==> config.mk <==
export PLATFORM = ihp-sg13g2
export DESIGN_NAME = dct_npuntos_pipe
export DESIGN_NICKNAME = d
export VERILOG_FILES = /design/src/rtl/dct_pkg.sv /design/src/rtl/dct4_even_core.sv /design/src/rtl/dct_npuntos_pipe.sv
export SDC_FILE = /design/constraint.sdc
export NUM_CORES = 2
export LEC_CHECK = 0
export BUFFER_PORTS_ARGS = -buffer_cell sg13g2_buf_2
export CORE_ASPECT_RATIO = 1.5
export CORE_MARGIN = 20
export CORE_UTILIZATION = 60
export DETAILED_ROUTE_END_ITERATION = 16
export GPL_TIMING_DRIVEN = 0
export PLACE_DENSITY = 0.77
export SLEW_MARGIN = 15
export SYNTH_ARGS = -nofsm -noshare
export SYNTH_HDL_FRONTEND = slang
export SYNTH_HIERARCHICAL = 1
export SYNTH_SLANG_ARGS = --single-unit
==> constraint.sdc <==
create_clock -name clk -period 5.35 [get_ports clk]
set_input_delay 0.535 -clock clk [delete_from_list [all_inputs] [get_ports clk]]
set_output_delay 0.535 -clock clk [all_outputs]
set_load 0.01 [all_outputs]
==> src/rtl/dct_pkg.sv <==
// dct_pkg: shared constants and helpers for the pipelined HEVC forward DCT.
//   - HEVC 8-point DCT basis coefficients.
//   - round_shift: optional rounding arithmetic right shift.
//   - get_elem / put_elem: unpack/pack one signed lane of a packed bus.
//     Lanes are at most ELEM_MAX bits wide.
//     Busses are carried zero-extended to BUS_MAX bits, so one helper
//     serves both the x and the y bus.
package dct_pkg;

  localparam int BUS_MAX  = 256;
  localparam int ELEM_MAX = 32;

  localparam int C64 = 64;
  localparam int C89 = 89;
  localparam int C83 = 83;
  localparam int C75 = 75;
  localparam int C50 = 50;
  localparam int C36 = 36;
  localparam int C18 = 18;

  localparam logic [BUS_MAX-1:0] BUS_ONE = {{(BUS_MAX-1){1'b0}}, 1'b1};

  // (v + 2^(sh-1)) >>> sh; sh == 0 passes v through untouched
  function automatic logic signed [ELEM_MAX-1:0] round_shift(
    input logic signed [ELEM_MAX-1:0] v,
    input int                         sh
  );
    logic signed [ELEM_MAX-1:0] bias;
    if (sh <= 0) begin
      return v;
    end else begin
      bias = 32'sd1 <<< (sh - 1);
      return (v + bias) >>> sh;
    end
  endfunction

  // Extract lane k of width w, sign-extended to ELEM_MAX bits
  function automatic logic signed [ELEM_MAX-1:0] get_elem(
    input logic [BUS_MAX-1:0] bus,
    input int                 w,
    input int                 k
  );
    logic [BUS_MAX-1:0]         sh_bus;
    logic signed [ELEM_MAX-1:0] e;
    sh_bus = bus >> (k * w);
    e      = sh_bus[ELEM_MAX-1:0];
    e      = e <<< (ELEM_MAX - w);
    return e >>> (ELEM_MAX - w);
  endfunction

  // Overwrite lane k of width w with the low w bits of val
  function automatic logic [BUS_MAX-1:0] put_elem(
    input logic [BUS_MAX-1:0]         bus,
    input int                         w,
    input int                         k,
    input logic signed [ELEM_MAX-1:0] val
  );
    logic [BUS_MAX-1:0] mask;
    logic [BUS_MAX-1:0] field;
    mask  = (BUS_ONE << w) - BUS_ONE;
    field = BUS_MAX'(val) & mask;
    return (bus & ~(mask << (k * w))) | (field << (k * w));
  endfunction

endpackage

==> src/rtl/dct4_even_core.sv <==
// dct4_even_core: 4-point even-part DCT kernel with two register stages.
// Stage S2 registers the ee/eo butterfly of e0..e3.
// Stage S3 registers the products A..D, already rounded by SHIFT:
//   A = 64(ee0+ee1), B = 64(ee0-ee1), C = 83eo0+36eo1, D = 36eo0-83eo1.
// Both stages load only when en is high, so the whole core stalls with the pipe.
// Used for the even half of the 8-point transform and for the full 4-point mode.
// Ports:
//   clk, rst_n      clock, async active-low reset
//   en              stage advance enable
//   e0..e3          signed inputs, WIDTH_X+1 bits
//   a, b, c, d      signed registered outputs, WIDTH_Y bits
module dct4_even_core
  import dct_pkg::*;
#(
  parameter int WIDTH_X = 9,
  parameter int WIDTH_Y = 19,
  parameter int SHIFT   = 0
) (
  input  logic                      clk,
  input  logic                      rst_n,
  input  logic                      en,
  input  logic signed [WIDTH_X:0]   e0,
  input  logic signed [WIDTH_X:0]   e1,
  input  logic signed [WIDTH_X:0]   e2,
  input  logic signed [WIDTH_X:0]   e3,
  output logic signed [WIDTH_Y-1:0] a,
  output logic signed [WIDTH_Y-1:0] b,
  output logic signed [WIDTH_Y-1:0] c,
  output logic signed [WIDTH_Y-1:0] d
);

  localparam int BW = WIDTH_X + 2;
  localparam logic signed [WIDTH_Y-1:0] K64 = WIDTH_Y'(C64);
  localparam logic signed [WIDTH_Y-1:0] K83 = WIDTH_Y'(C83);
  localparam logic signed [WIDTH_Y-1:0] K36 = WIDTH_Y'(C36);

  logic signed [BW-1:0]      ee0_r, ee1_r, eo0_r, eo1_r;
  logic signed [WIDTH_Y-1:0] a_s, b_s, c_s, d_s;

  // S2: even butterfly, full precision WIDTH_X+2
  always_ff @(posedge clk or negedge rst_n) begin
    if (!rst_n) begin
      ee0_r <= {BW{1'b0}};
      ee1_r <= {BW{1'b0}};
      eo0_r <= {BW{1'b0}};
      eo1_r <= {BW{1'b0}};
    end else if (en) begin
      ee0_r <= BW'(e0) + BW'(e3);
      ee1_r <= BW'(e1) + BW'(e2);
      eo0_r <= BW'(e0) - BW'(e3);
      eo1_r <= BW'(e1) - BW'(e2);
    end
  end

  // Products at output width; the WIDTH_Y >= WIDTH_X+10 rule rules out overflow
  always_comb begin
    a_s = K64 * (WIDTH_Y'(ee0_r) + WIDTH_Y'(ee1_r));
    b_s = K64 * (WIDTH_Y'(ee0_r) - WIDTH_Y'(ee1_r));
    c_s = K83 * WIDTH_Y'(eo0_r) + K36 * WIDTH_Y'(eo1_r);
    d_s = K36 * WIDTH_Y'(eo0_r) - K83 * WIDTH_Y'(eo1_r);
  end

  // S3: register rounded products
  always_ff @(posedge clk or negedge rst_n) begin
    if (!rst_n) begin
      a <= {WIDTH_Y{1'b0}};
      b <= {WIDTH_Y{1'b0}};
      c <= {WIDTH_Y{1'b0}};
      d <= {WIDTH_Y{1'b0}};
    end else if (en) begin
      a <= WIDTH_Y'(round_shift(ELEM_MAX'(a_s), SHIFT));
      b <= WIDTH_Y'(round_shift(ELEM_MAX'(b_s), SHIFT));
      c <= WIDTH_Y'(round_shift(ELEM_MAX'(c_s), SHIFT));
      d <= WIDTH_Y'(round_shift(ELEM_MAX'(d_s), SHIFT));
    end
  end

endmodule

==> src/rtl/dct_npuntos_pipe.sv <==
// dct_npuntos_pipe: 3-stage pipelined HEVC forward DCT.
// Each vector is either one 8-point transform or one 4-point transform,
// selected by mode_4pt.
// The whole pipe advances together when !out_valid || out_ready.
// Bubbles travel as cleared valid bits.
// Ports:
//   clk, rst_n           clock, async active-low reset
//   in_valid / in_ready  input handshake (in_ready = advance enable)
//   mode_4pt             1 = 4-point transform on x0..x3
//   x                    8 packed signed samples, x0 in LSBs
//   out_valid/out_ready  output handshake
//   y                    8 packed signed coefficients, y0 in LSBs
module dct_npuntos_pipe
  import dct_pkg::*;
#(
  parameter int WIDTH_X = 9,
  parameter int WIDTH_Y = 19,
  parameter int SHIFT   = 0
) (
  input  logic                   clk,
  input  logic                   rst_n,
  input  logic                   in_valid,
  output logic                   in_ready,
  input  logic                   mode_4pt,
  input  logic [8*WIDTH_X-1:0]   x,
  output logic                   out_valid,
  input  logic                   out_ready,
  output logic [8*WIDTH_Y-1:0]   y
);

  localparam int EW = WIDTH_X + 1;
  localparam logic signed [WIDTH_Y-1:0] K89 = WIDTH_Y'(C89);
  localparam logic signed [WIDTH_Y-1:0] K75 = WIDTH_Y'(C75);
  localparam logic signed [WIDTH_Y-1:0] K50 = WIDTH_Y'(C50);
  localparam logic signed [WIDTH_Y-1:0] K18 = WIDTH_Y'(C18);
  localparam logic signed [WIDTH_Y-1:0] YZERO = {WIDTH_Y{1'b0}};

  generate
    if (WIDTH_Y < WIDTH_X + 10 || WIDTH_Y > ELEM_MAX) begin : g_bad_width
      $error("dct_npuntos_pipe: WIDTH_Y must be in [WIDTH_X+10, 32]");
    end
  endgenerate

  logic                      adv_s;
  logic                      v1_r, v2_r, v3_r;
  logic                      m1_r, m2_r, m3_r;
  logic signed [WIDTH_X-1:0] xs_s  [8];
  logic signed [EW-1:0]      e_s   [4];
  logic signed [EW-1:0]      o_s   [4];
  logic signed [EW-1:0]      e_r   [4];
  logic signed [EW-1:0]      o_r   [4];
  logic signed [WIDTH_Y-1:0] ow_s  [4];
  logic signed [WIDTH_Y-1:0] odd_s [4];
  logic signed [WIDTH_Y-1:0] odd2_r[4];
  logic signed [WIDTH_Y-1:0] odd3_r[4];
  logic signed [WIDTH_Y-1:0] a_s, b_s, c_s, d_s;
  logic signed [WIDTH_Y-1:0] yel_s [8];
  logic [BUS_MAX-1:0]        ybus_s;

  assign adv_s     = !v3_r || out_ready;
  assign in_ready  = adv_s;
  assign out_valid = v3_r;

  // S1 butterfly; in 4-point mode x4..x7 are ignored and the odd half is zero
  always_comb begin
    for (int k = 0; k < 8; k++) begin
      xs_s[k] = WIDTH_X'(get_elem(BUS_MAX'(x), WIDTH_X, k));
    end
    for (int k = 0; k < 4; k++) begin
      if (mode_4pt) begin
        e_s[k] = EW'(xs_s[k]);
        o_s[k] = {EW{1'b0}};
      end else begin
        e_s[k] = EW'(xs_s[k]) + EW'(xs_s[7-k]);
        o_s[k] = EW'(xs_s[k]) - EW'(xs_s[7-k]);
      end
    end
  end

  // S2 odd coefficient sums y1, y3, y5, y7
  always_comb begin
    for (int k = 0; k < 4; k++) begin
      ow_s[k] = WIDTH_Y'(o_r[k]);
    end
    odd_s[0] =  K89*ow_s[0] + K75*ow_s[1] + K50*ow_s[2] + K18*ow_s[3];
    odd_s[1] =  K75*ow_s[0] - K18*ow_s[1] - K89*ow_s[2] - K50*ow_s[3];
    odd_s[2] =  K50*ow_s[0] - K89*ow_s[1] + K18*ow_s[2] + K75*ow_s[3];
    odd_s[3] =  K18*ow_s[0] - K50*ow_s[1] + K75*ow_s[2] - K89*ow_s[3];
  end

  // Pipeline valid/mode bits, S1 butterfly registers, odd-path S2/S3 registers
  always_ff @(posedge clk or negedge rst_n) begin
    if (!rst_n) begin
      v1_r <= 1'b0;
      v2_r <= 1'b0;
      v3_r <= 1'b0;
      m1_r <= 1'b0;
      m2_r <= 1'b0;
      m3_r <= 1'b0;
      for (int k = 0; k < 4; k++) begin
        e_r[k]    <= {EW{1'b0}};
        o_r[k]    <= {EW{1'b0}};
        odd2_r[k] <= YZERO;
        odd3_r[k] <= YZERO;
      end
    end else if (adv_s) begin
      v1_r <= in_valid;
      v2_r <= v1_r;
      v3_r <= v2_r;
      m1_r <= mode_4pt;
      m2_r <= m1_r;
      m3_r <= m2_r;
      for (int k = 0; k < 4; k++) begin
        e_r[k]    <= e_s[k];
        o_r[k]    <= o_s[k];
        odd2_r[k] <= odd_s[k];
        odd3_r[k] <= WIDTH_Y'(round_shift(ELEM_MAX'(odd2_r[k]), SHIFT));
      end
    end
  end

  dct4_even_core #(
    .WIDTH_X (WIDTH_X),
    .WIDTH_Y (WIDTH_Y),
    .SHIFT   (SHIFT)
  ) u_even (
    .clk   (clk),
    .rst_n (rst_n),
    .en    (adv_s),
    .e0    (e_r[0]),
    .e1    (e_r[1]),
    .e2    (e_r[2]),
    .e3    (e_r[3]),
    .a     (a_s),
    .b     (b_s),
    .c     (c_s),
    .d     (d_s)
  );

  // Output lane mapping from S3 registers (pure mux, no arithmetic)
  always_comb begin
    for (int k = 0; k < 8; k++) begin
      yel_s[k] = YZERO;
    end
    if (m3_r) begin
      yel_s[0] = a_s;
      yel_s[1] = c_s;
      yel_s[2] = b_s;
      yel_s[3] = d_s;
    end else begin
      yel_s[0] = a_s;
      yel_s[1] = odd3_r[0];
      yel_s[2] = c_s;
      yel_s[3] = odd3_r[1];
      yel_s[4] = b_s;
      yel_s[5] = odd3_r[2];
      yel_s[6] = d_s;
      yel_s[7] = odd3_r[3];
    end
    ybus_s = {BUS_MAX{1'b0}};
    for (int k = 0; k < 8; k++) begin
      ybus_s = put_elem(ybus_s, WIDTH_Y, k, ELEM_MAX'(yel_s[k]));
    end
    y = ybus_s[8*WIDTH_Y-1:0];
  end

endmodule

==> impl_metrics.csv <==
group,metric,value,unit
drt,drt_iter0_drc,8253,
min_path,whs_path_depth,2,
logic_synthesis,ys_seq_area_share,16.6,%
critical_path,r2r_cells,46,
critical_path,crit_required,5.52,ns
placed_design,hpwl,297000,µm
sta,period_share,99.9,%
critical_path,worstPathMaxFanout,8,
placed_design,io_buffers,149,
drt,drt-vias-per-instance,7.33,
sta,fmax,0.187,GHz
global_routing,first_global_vias,56900,
die,core_area,162000,µm²
critical_path,cpPeakStageDelay,0.37,ns
drt,routed_wl,349000,µm
global_routing,grt_remaining_overflow,0,
global_routing,grt_max_degree,9,
finish,nets,9286,
sta,hold_viol,0,
cts,cts_buffers,51,
die,fp.dieArea,198000,µm²
sta,worstMarginPinSlew,0.811,ns
logic_synthesis,yosysWarningCount,4,
job,drv_cap,0,
sta,setup_violations,0,
critical_path,critPathSlowestCell,"xnor2_1",
critical_path,cp.arrival,5.51,ns
drt,vias,67500,
finish,final_common_cell,"buf_1",
critical_path,path_class,"flop to flop",
logic_synthesis,synth_area,97900,µm²
global_routing,antenna_found_initial,1,
cts,cts_hold_buf,0,
cts,cts_tree,"built",
cts,cts_max_path_buffers,3,
finish,antenna_cells,0,
drt,wl_per_cell,37.8,µm
cts,clk_latency,0.32,ns
logic_synthesis,synthCells,8294,
drt,drc_errors,0,
critical_path,start_kind,"flop",
cts,path_clk_slew,0.03,ns
cts,cts-root-buf,"buf_16",
logic_synthesis,ys_ff_latch,331,
min_path,hp-class,"flop to flop",
finish,syn_to_final_growth,10.7,%
sta,whs,0.281,ns
finish,final_cell_mix,"buf_1, xnor2_1, nand2_1, o21ai_1, nor2_1",
run_status,status,"finished, final reports clean",
critical_path,crit_path_end_kind,"flop",
die,initial_utilization,60.5,%
placed_design,gp_congestion,0.717,
cts,clock-sinks,331,
drt,dr.pass1.iters,7,
drt,ant_nets,0,
sta,drv_fanout,0,
critical_path,path_common_cell,"buf_1",
die,placementRows,130,
finish,drive_above_1_share,9.01,%
sta,finalClockSkew,0.0310,ns
cts,htree_levels,3,
die,die_y,535,µm
die,n_tap_cell,0,
sta,final_max_slew_viol_count,0,
die,io_pins,231,
die,die_w,370,µm
logic_synthesis,avgSynthCellArea,11.8,µm²
sta,final.min_clock_period,5.35,ns
logic_synthesis,synth.distinct_cells,42,
sta,slew_headroom,67.7,%
global_routing,grt_pass1_wl,480000,µm
global_routing,grt.total_usage,21.9,%
-- layout make-up --
| type | instances | area (µm²) |
|---|---|---|
| plain buffers | 1018 | 9630 |
| clock buffers | 57 | 2590 |
| clock inverters | 2 | 16.3 |
| fillers | 8722 | 53400 |
| inverters | 234 | 1310 |
| multi-input cells | 6707 | 71100 |
| flip-flops and latches | 331 | 16200 |
| tie cells | 12 | 87.1 |
| repair buffers | 854 | 7450 |
-- cell usage after synthesis, drive strengths merged --
library cell,number,area share (%)
xnor2,1078,16
buf,1021,9.8
nand2,858,6.4
o21ai,835,7.7
nor2,802,6.0
a21oi,661,6.2
dfrbpq,331,17
mux2,293,5.4
xor2,261,3.9
nor2b,235,2.2
inv,234,1.3
nand3,213,2.0
a22oi,211,2.3
nand2b,203,1.9
a21o,172,2.2
nor3,171,1.6
a221oi,167,2.5
and2,145,1.3
or2,127,1.2
nor4,57,0.70
nand4,51,0.57
or3,51,0.66
nand3b,40,0.52
and3,35,0.45
and4,25,0.37
or4,14,0.21
mux4,2,0.078
tielo,1,0.0074
-- critical path, delay by kind of cell, from the launching register on --
| kind | cells | cell delay (ns) |
|---|---|---|
| AOI/OAI and AO/OA | 3 | 0.32 |
| xor gates and xnor gates | 6 | 1.37 |
| buffers and inverters | 33 | 2.58 |
| DFF | 1 | 0.19 |
| muxes | 1 | 0.21 |
| and+or+nand+nor | 3 | 0.51 |
-- stage by stage --
| step | instance area [µm²] | setup WS, ns | TNS, ns | utilization (%) | std cells |
|---|---|---|---|---|---|
| 3_3_place_gp | 99300 | -0.111 | -5.08 | 61.4 | 8454 |
| 2_1_floorplan | 98000 | 1.56 | 0 | - | 8305 |
| 5_1_grt | 108000 | -0.0627 | -0.268 | 67.0 | 9215 |
| 3_5_place_dp | 103000 | -0.866 | -10.25 | 63.6 | 8935 |
| 4_1_cts | 106000 | 0.00274 | 0 | 65.8 | 9051 |
| 6_report | 108000 | 0.00369 | 0 | 67.0 | 9215 |
-- routing by layer --
layer	global-route usage (%)	wire [µm]	vias to the layer above
Metal1	-	-	29800
Metal2	53.6	143000	30700
Metal3	25.4	114000	6503
Metal4	12.6	89400	496
Metal5	0.00343	2650	-
-- sequential cells by signal, summed over array words and instances, names as in the netlist, 10 cells and up --
signal	count
u_even/eo1_r	10
u_even/eo0_r	10
u_even/c	18
odd3_r	72
u_even/ee1_r	11
u_even/a	12
o_r	40
odd2_r	72
u_even/b	11
u_even/ee0_r	11
u_even/d	18
e_r	40
-- path summary, 6_finish.rpt --
path	start	to	slack, ns
worst max-delay path	o_r[34]$_DFFE_PN0P_	odd2_r[26]$_DFFE_PN0P_	0.004
worst min-delay path	e_r[14]$_DFFE_PN0P_	e_r[14]$_DFFE_PN0P_	0.28
worst max register to register	o_r[34]$_DFFE_PN0P_	odd2_r[26]$_DFFE_PN0P_	0.004
worst min register to register	e_r[14]$_DFFE_PN0P_	e_r[14]$_DFFE_PN0P_	0.28
max in group asynchronous	rst_n	u_even/d[7]$_DFFE_PN0P_	3.29
min in group asynchronous	rst_n	odd2_r[13]$_DFFE_PN0P_	0.97
-- what timing repair did --
item / in CTS / in global routing
setup endpoints to repair: 21 / 15
pin swaps: 52 / 150
setup buffers: 57 / 167
gates resized for setup: 102 / 173
-- logic make-up after synthesis --
family                    after synthesis  share of synthesized area [%]
and+or+nand+nor                      3027                           26.0
AOI/OAI and AO/OA                    2046                           21.0
xor gates and xnor gates             1339                           19.9
buffers and inverters                1255                           11.1
DFF                                   331                           16.6
muxes                                 295                           5.51
other                                   1                        0.00741
Power is not shown: default switching activity piles up to over one toggle a cycle in this logic, so the estimate is an artifact.
